===== config.mk =====
export PLATFORM = ihp-sg13g2
export DESIGN_NAME = decimal_display_driver
export DESIGN_NICKNAME = d
export VERILOG_FILES = /design/src/rtl/decimal_display_driver.sv
export SDC_FILE = /design/constraint.sdc
export NUM_CORES = 1
export LEC_CHECK = 0
export ABC_AREA = 1
export BUFFER_PORTS_ARGS = -buffer_cell sg13g2_buf_4
export CORE_ASPECT_RATIO = 2
export CORE_MARGIN = 30
export CORE_UTILIZATION = 35
export CTS_CLUSTER_DIAMETER = 120
export DETAILED_ROUTE_END_ITERATION = 6
export SETUP_SLACK_MARGIN = 0.15
export SKIP_LAST_GASP = 1
export SLEW_MARGIN = 10
export SYNTH_ARGS = -nofsm -noshare
export SYNTH_HDL_FRONTEND = slang
export SYNTH_SLANG_ARGS = --single-unit

===== constraint.sdc =====
create_clock -name clk -period 1.47 [get_ports clk]
set_input_delay 0.2205 -clock clk [delete_from_list [all_inputs] [get_ports clk]]
set_output_delay 0.2205 -clock clk [all_outputs]
set_load 0.005 [all_outputs]

===== src/rtl/decimal_display_driver.sv =====
// -----------------------------------------------------------------------------
// decimal_display_driver
//
// Purpose:
//   Shows a 16-bit unsigned binary value as a decimal number on an 8-digit,
//   active-low, multiplexed 7-segment display.
//
//   A sequential shift-add-3 (double-dabble) engine converts the value to five
//   BCD digits. The result reaches the display register only after all 16
//   shifts, so a half-converted number is never shown. A free-running scanner
//   drives one digit at a time and can blank leading zeros.
//
// Parameters:
//   CLK_FREQ      - system clock frequency in Hz
//   DIGIT_HZ      - digit-advance rate; each digit is lit for
//                   CLK_FREQ/DIGIT_HZ cycles (must be >= 1)
//   BLANK_LEADING - 1: blank leading zeros, 0: always show five digits
//
// Ports:
//   clk       in   1  system clock; all state changes on its rising edge
//   rst       in   1  synchronous, active-high reset
//   value     in  16  unsigned binary value to display
//   SEG       out  8  cathodes, active-low; bit0 = a .. bit6 = g, bit7 = DP
//   AN        out  8  anodes, active-low, one-hot; bit0 = rightmost digit
//   conv_busy out  1  high while the converter is shifting (16 cycles)
// -----------------------------------------------------------------------------
module decimal_display_driver #(
    parameter int CLK_FREQ      = 100000000,
    parameter int DIGIT_HZ      = 1000,
    parameter int BLANK_LEADING = 1
) (
    input  logic        clk,
    input  logic        rst,
    input  logic [15:0] value,
    output logic [7:0]  SEG,
    output logic [7:0]  AN,
    output logic        conv_busy
);

    // -------------------------------------------------------------------------
    // Derived constants
    // -------------------------------------------------------------------------
    localparam int DWELL = CLK_FREQ / DIGIT_HZ;
    // A one-cycle dwell still needs a one-bit counter so the widths stay legal.
    localparam int CW = (DWELL > 1) ? $clog2(DWELL) : 1;
    localparam logic [CW-1:0] DWELL_LAST = CW'(DWELL - 1);

    typedef enum logic [1:0] {
        ST_IDLE   = 2'd0,
        ST_SHIFT  = 2'd1,
        ST_COMMIT = 2'd2
    } conv_state_t;

    // -------------------------------------------------------------------------
    // Helper functions
    // -------------------------------------------------------------------------

    // Add 3 to every BCD nibble that is 5 or more, ahead of the next shift.
    function automatic logic [19:0] bcd_adjust(input logic [19:0] bcd);
        logic [19:0] res;
        res = bcd;
        for (int i = 0; i < 5; i++) begin
            if (bcd[4*i +: 4] >= 4'd5) begin
                res[4*i +: 4] = bcd[4*i +: 4] + 4'd3;
            end else begin
                res[4*i +: 4] = bcd[4*i +: 4];
            end
        end
        return res;
    endfunction

    // Active-low 7-segment pattern with the decimal point off.
    function automatic logic [7:0] seg_encode(input logic [3:0] digit);
        logic [7:0] pat;
        case (digit)
            4'd0:    pat = 8'hC0;
            4'd1:    pat = 8'hF9;
            4'd2:    pat = 8'hA4;
            4'd3:    pat = 8'hB0;
            4'd4:    pat = 8'h99;
            4'd5:    pat = 8'h92;
            4'd6:    pat = 8'h82;
            4'd7:    pat = 8'hF8;
            4'd8:    pat = 8'h80;
            4'd9:    pat = 8'h90;
            default: pat = 8'hFF;
        endcase
        return pat;
    endfunction

    // Active-low one-hot anode pattern. The three unused digits stay dark.
    function automatic logic [7:0] an_decode(input logic [2:0] idx);
        logic [7:0] pat;
        case (idx)
            3'd0:    pat = 8'hFE;
            3'd1:    pat = 8'hFD;
            3'd2:    pat = 8'hFB;
            3'd3:    pat = 8'hF7;
            3'd4:    pat = 8'hEF;
            default: pat = 8'hFF;
        endcase
        return pat;
    endfunction

    // -------------------------------------------------------------------------
    // Converter state
    // -------------------------------------------------------------------------
    conv_state_t  state_r;
    logic [15:0]  shreg_r;       // binary bits still to be shifted in
    logic [19:0]  bcd_r;         // BCD accumulator being built
    logic [3:0]   iter_r;        // shifts completed so far
    logic [15:0]  cap_r;         // value captured for the running conversion
    logic [15:0]  last_value_r;  // value behind the current display contents
    logic         pending_r;     // forces a conversion even if value is unchanged
    logic         busy_r;
    logic [19:0]  disp_r;        // committed BCD digits the scanner reads
    logic [19:0]  adj_s;

    // Nibble correction applied to the accumulator before each shift.
    always_comb begin
        adj_s = bcd_adjust(bcd_r);
    end

    // Double-dabble converter FSM: IDLE -> SHIFT (16 cycles) -> COMMIT -> IDLE.
    always_ff @(posedge clk) begin
        if (rst) begin
            state_r      <= ST_IDLE;
            shreg_r      <= 16'd0;
            bcd_r        <= 20'd0;
            iter_r       <= 4'd0;
            cap_r        <= 16'd0;
            last_value_r <= 16'd0;
            pending_r    <= 1'b1;
            busy_r       <= 1'b0;
            disp_r       <= 20'd0;
        end else begin
            case (state_r)
                ST_IDLE: begin
                    if (pending_r || (value != last_value_r)) begin
                        shreg_r   <= value;
                        cap_r     <= value;
                        bcd_r     <= 20'd0;
                        iter_r    <= 4'd0;
                        pending_r <= 1'b0;
                        busy_r    <= 1'b1;
                        state_r   <= ST_SHIFT;
                    end else begin
                        busy_r    <= 1'b0;
                        state_r   <= ST_IDLE;
                    end
                end
                ST_SHIFT: begin
                    // Adjusted accumulator and remaining binary bits move
                    // left together as one 36-bit register.
                    {bcd_r, shreg_r} <= {adj_s, shreg_r} << 1;
                    iter_r           <= iter_r + 4'd1;
                    if (iter_r == 4'd15) begin
                        busy_r  <= 1'b0;
                        state_r <= ST_COMMIT;
                    end else begin
                        busy_r  <= 1'b1;
                        state_r <= ST_SHIFT;
                    end
                end
                ST_COMMIT: begin
                    // All five digits change in the same cycle.
                    disp_r       <= bcd_r;
                    last_value_r <= cap_r;
                    busy_r       <= 1'b0;
                    state_r      <= ST_IDLE;
                end
                default: begin
                    busy_r  <= 1'b0;
                    state_r <= ST_IDLE;
                end
            endcase
        end
    end

    assign conv_busy = busy_r;

    // -------------------------------------------------------------------------
    // Scanner
    // -------------------------------------------------------------------------
    logic [CW-1:0] dwell_r;
    logic [2:0]    idx_r;
    logic [3:0]    digit_s;
    logic          blank_s;
    logic [7:0]    seg_s;
    logic [7:0]    seg_r;
    logic [7:0]    an_r;

    // Select the digit under the scan index and decide whether it is a leading zero.
    always_comb begin
        digit_s = 4'd0;
        blank_s = 1'b0;
        case (idx_r)
            3'd0: begin
                digit_s = disp_r[3:0];
                blank_s = 1'b0;   // the units digit is always shown
            end
            3'd1: begin
                digit_s = disp_r[7:4];
                blank_s = (disp_r[19:4] == 16'd0);
            end
            3'd2: begin
                digit_s = disp_r[11:8];
                blank_s = (disp_r[19:8] == 12'd0);
            end
            3'd3: begin
                digit_s = disp_r[15:12];
                blank_s = (disp_r[19:12] == 8'd0);
            end
            3'd4: begin
                digit_s = disp_r[19:16];
                blank_s = (disp_r[19:16] == 4'd0);
            end
            default: begin
                digit_s = 4'd0;
                blank_s = 1'b1;
            end
        endcase
    end

    // Cathode pattern for the digit currently selected.
    always_comb begin
        if ((BLANK_LEADING != 0) && blank_s) begin
            seg_s = 8'hFF;
        end else begin
            seg_s = seg_encode(digit_s);
        end
    end

    // Dwell counter, digit index and registered anode/cathode drive.
    always_ff @(posedge clk) begin
        if (rst) begin
            dwell_r <= '0;
            idx_r   <= 3'd0;
            an_r    <= 8'hFF;
            seg_r   <= 8'hFF;
        end else begin
            if (dwell_r == DWELL_LAST) begin
                dwell_r <= '0;
                idx_r   <= (idx_r == 3'd4) ? 3'd0 : (idx_r + 3'd1);
            end else begin
                dwell_r <= dwell_r + CW'(1);
                idx_r   <= idx_r;
            end
            an_r  <= an_decode(idx_r);
            seg_r <= seg_s;
        end
    end

    assign AN  = an_r;
    assign SEG = seg_r;

endmodule


Word level (Yosys, flattened, before mapping)
Memory sizes are Yosys's and may differ from the RTL's. A register that Yosys moved wholly into a read port is not among the register bits.
Index checks and enable logic that the tools add are counted.
Widths: inputs -> output; s select.
{"block": "totals", "register_bits": 132, "rom_bits": 112, "input_bits": 18, "wordCells": 70, "n_memories": 1}
{"name": "(no name shown)", "depth": 16, "word_bits": 7, "read_ports": 1, "rd_ports_with_merged_regs": 1, "write_ports": 0, "line": "75", "source": "case (digit)"}
{"block": "op_classes", "n_addsub": 8, "order_cmp": 5, "n_eq_ne": 10, "mux": 21, "n_reduce_logical": 12}
{"cell": "$pmux 20 s2", "n": 1}
{"cell": "$pmux 16 s2", "n": 1}
{"cell": "$pmux 5 s5", "n": 1}
{"cell": "$ge 4x3->1 const B", "n": 5}
{"cell": "$mux 20", "n": 1}
{"cell": "$mux 4", "n": 5}
{"cell": "$pmux 4 s5", "n": 1}
{"cell": "$add 17x1->17 const B", "n": 1}
{"cell": "$eq 17x17->1 const B", "n": 1}
{"cell": "$add 4x2->4 const B", "n": 4}
{"cell": "$logic_not 16->1", "n": 1}
{"cell": "$mux 16", "n": 1}
{"cell": "$ne 16x16->1", "n": 1}
{"cell": "$logic_not 12->1", "n": 1}
{"cell": "$logic_not 8->1", "n": 1}
{"cell": "$pmux 4 s2", "n": 1}
{"cell": "$eq 3x2->1 const B", "n": 2}
{"cell": "$mux 3", "n": 2}
{"cell": "$pmux 1 s5", "n": 1}
{"cell": "$add 4x1->4 const B", "n": 1}
{"cell": "$eq 4x4->1 const B", "n": 1}
{"cell": "$logic_not 4->1", "n": 1}
{"cell": "$pmux 2 s2", "n": 1}
{"cell": "$reduce_and 2->1", "n": 2}
{"cell": "other kinds (15)", "n": 18}

Longest topological paths before layout
{"block": "depth", "ltp_word": 4, "mapped_depth": 11, "mapped_depth_nobuf": 11}

Least setup slack after synthesis
Ideal clock, no wire load.
{"block": "synth_path", "path_type": "input port to flip-flop", "from": "in value[1]", "to": "reg bcd_r[2]", "setup_ns": 0.126, "arrival_time_ns": 1.145, "required_ns": 1.344, "path_slack_ns": 0.199, "stages": 11, "cell_sequence": "inv_1 > nor2_1 > nor4_1 > nand4_1 > nor2_1 > nand3_1 > nand2_2 > buf_4 > buf_2 > nand3_1 > a21oi_1"}
{"block": "synth_between", "elab_chain_len": 4}
{"element": "start, declared", "line": "34", "source": "input logic [15:0] value,"}
{"element": "$ne 16x16->1", "line": "139", "source": "if (pending_r || (value != last_value_r)) begin"}
{"element": "$logic_or 1x1->1", "line": "139"}
{"element": "$ne 2x2->1 (no line)"}
{"element": "$reduce_and 2->1 (no line)"}
{"element": "end signal, assigned", "line": "155", "source": "{bcd_r, shreg_r} <= {adj_s, shreg_r} << 1;"}
{"element": "end, declared", "line": "110", "source": "logic [19:0] bcd_r;"}
Every way passes these cells.
A chain may end at the register's enable or synchronous reset.

Worst setup path in the final report
{"block": "layout_path", "from": "reg last_value_r[3]", "to": "reg bcd_r[17]"}
{"block": "layout_between", "elab_chain_len": 4}
{"element": "start, declared", "line": "113", "source": "logic [15:0] last_value_r;"}
{"element": "start signal, assigned", "line": "168", "source": "last_value_r <= cap_r;"}
{"element": "$ne 16x16->1", "line": "139"}
{"element": "$logic_or 1x1->1", "line": "139"}
{"element": "$ne 2x2->1 (no line)"}
{"element": "$reduce_and 2->1 (no line)"}
Every way passes these cells.

==> metrics.txt <==
Worst Path Max Fanout=7; TNS Setup=0 ns; Yosys warnings=1; CTS tree=done; f_max=738 MHz; initial drt markers=245; via count=5,453; Final nets=1,026; pwr dens=637 nW/um^2; total gr overflow=0; Hold Buf Count CTS=0; crit path DAT=1.59 ns; Max VDD drop=4.58 mV; Total GRT Usage=4.82%; Avg Cell Area, Syn=15.2 um^2; Hold Crit Class=primary input to flip-flop; FF-to-FF Start=last_value_r[3]; final hold vios=0; min Tclk post-route=1.35 ns; reg2reg end=bcd_r[17]; Leak=1150 nW; Die W=188 um; average vias per placed instance=5.42; # IOs=35; PortBufs=30; worst reg2reg path depth=10; Crit path largest cell delay=0.20 ns; total die area=59,100 um^2; max-fanout violation count=1; clock root buffer=buf_8; # Taps=0; initial antenna violation count=0; slowest CP cell=dfrbpq_1; Row Count=67; Clock Latency Late Sink=0.37 ns; pin count of the biggest net entering global routing=17; Hold Crit Start=value[13]; Pre-antenna DRT Iters=4; Total Wirelength=21.1 mm; worst slew pin tran=0.301 ns; Syn Inst Count=747; # H-tree levels=5; CP required=1.71 ns; CTS Buf Count=49; DRT antenna net count=0; ranking of synthesized cells by area=dfrbpq_1 (55%), a21oi_1 (8.3%), nor2_1 (5.7%); Initial Util=35.3%; crit path launch=last_value_r[3]; P&R area growth vs syn=33.1%; register area share after synthesis=54.6%; Yosys cell types=29; final core occ=47.0%; Slew Limit Fails=0; first-pass GRT wire length=33.3 mm; final hold slack=0.0379 ns; cell area after synthesis=11,400 um^2; share of cells above drive strength 1=18.4%; slew margin rel.=88.0%; Critical Path Sink=bcd_r[17]; DPL Wire Length=15.9 mm; R2R setup slack=0.12 ns; CP Launch Type=flip-flop; unrepaired setup endpoints after global routing=true; Avg WL per Cell=21.0 um; worst-path cell chain=inv_1, a22oi_1, nand4_1, nor2_1, nand3_1, nand2_2, buf_8, buf_8, nand3_1, a21oi_2; critical path class=flip-flop to flip-flop; register bit total from synthesis=127; area share of the largest cell type after synthesis=54.6%; Ant. Diodes=0; CTS Buffer Depth=3; failing checks=max-fanout violations; Final setup viols=0; vias in the first global route=5,423; core area=32,200 um^2; top cell type by total area after synthesis=dfrbpq_1; crit share post-route=92.2%; max capacitance violation total=0; status=complete, but fails checks; Worst setup EP type=flip-flop; DRC violations left=0; GP Congestion=0.490; Sink Count=127; Setup Skew=0.00849 ns; chip height=315 um; clock slew at reported path FFs=0.02 ns
## registers in the layout, summed over array words and instances (netlist names), 2 cells and up
signal        cells
bcd_r            20
disp_r           20
dwell_r          17
cap_r            16
last_value_r     16
shreg_r          16
SEG               7
AN                5
iter_r            4
idx_r             3
state_r           2
## report_power, final
group | switching (W) | total [W] | internal (W)
clock network | 0.00128 | 0.00450 | 0.00322
logic | 0.000223 | 0.000361 | 0.000137
registers | 0.0000304 | 0.00478 | 0.00475
## routing by layer
metal	up-vias	global-route usage (%)	wire (um)
Metal5	-	0	0
Metal4	0	0.348	951
Metal3	113	6.03	7370
Metal2	2360	13.9	12800
Metal1	2980	-	-
## worst max-delay path: cells and delay by family (launching register included)
kind / cells / cell delay [ns]
compound gates: 2 / 0.23
buf+inv: 3 / 0.23
flops: 1 / 0.20
simple gates: 5 / 0.57
## cells by family (layout without fill, tap and decap cells)
kind of cell | Yosys count | count (layout) | synth area share, %
buffers and inverters | 137 | 267 | 7.43
AO/OA/AOI/OAI | 180 | 180 | 14.9
XOR/XNOR | 5 | 5 | 0.637
AND/OR/NAND/NOR | 297 | 297 | 22.3
flip-flops | 127 | 127 | 54.6
other | 1 | 131 | 0.0637
## cells in the mapped netlist
cell type and n:
a21o_1 7, a21oi_1 104, a221oi_1 2, a22oi_1 15
and2_1 1, and3_1 1, buf_1 36, buf_2 7
buf_4 1, dfrbpq_1 127, inv_1 93, nand2_1 44
nand2_2 6, nand2b_1 25, nand2b_2 1, nand3_1 57
nand3b_1 4, nand4_1 7, nor2_1 90, nor2_2 1
nor2b_1 15, nor2b_2 1, nor3_1 34, nor3_2 4
nor4_1 6, o21ai_1 52, tiehi 1, xnor2_1 3
xor2_1 2
## placed cells by master, fill, tap and decap left out, types with 12 or more instances in the layout
| cell type | n |
|---|---|
| tiehi | 131 |
| buf_16 | 17 |
| buf_2 | 12 |
| nor2_1 | 69 |
| nand2b_1 | 25 |
| dfrbpq_1 | 120 |
| nand2_1 | 38 |
| buf_4 | 34 |
| a21oi_1 | 98 |
| a22oi_1 | 15 |
| buf_8 | 42 |
| nand2_2 | 12 |
| nand3_1 | 57 |
| nor2b_1 | 13 |
| nor3_1 | 17 |
| nor2_2 | 22 |
| o21ai_1 | 52 |
| inv_1 | 87 |
| nor3_2 | 21 |
| buf_1 | 68 |
## what timing repair did
action	4_1_cts	5_1_grt
setup endpoints to repair	63	79
pin swaps	24	26
setup buffers	7	14
gates resized for setup	29	51
## through the flow
step	worst slack, ns	instance area, um^2	power [W]	std cells
after CTS	0.0975	14800	0.00967	993
after global routing	-0.0475	15200	0.00993	1007
after detailed placement	-0.0980	13100	0.00514	936
after floorplan	0.199	12300	0.00501	877
final	0.115	15200	0.00965	1007
after global placement	-0.110	13100	0.00513	936
## area by class of cell
type	count	area (um^2)
tie	131	951
clock buffer	49	1500
clock inverter	1	5.44
timing repair buffer	124	1350
sequential	127	6230
fill	1972	17100
multi-input combinational	482	4580
inverter	93	519
## worst min-delay path by stage
stage / to / cells past startpoint / slack (ns)
floorplan: dwell_r[0] / 1 / 0.26
detailed placement: dwell_r[0] / 1 / 0.28
global placement: last_value_r[10] / 2 / 0.27
CTS: cap_r[4] / 3 / 0.008
global route: cap_r[13] / 3 / 0.004
finish: cap_r[13] / 3 / 0.04
Power figures use the tool's default switching activity.
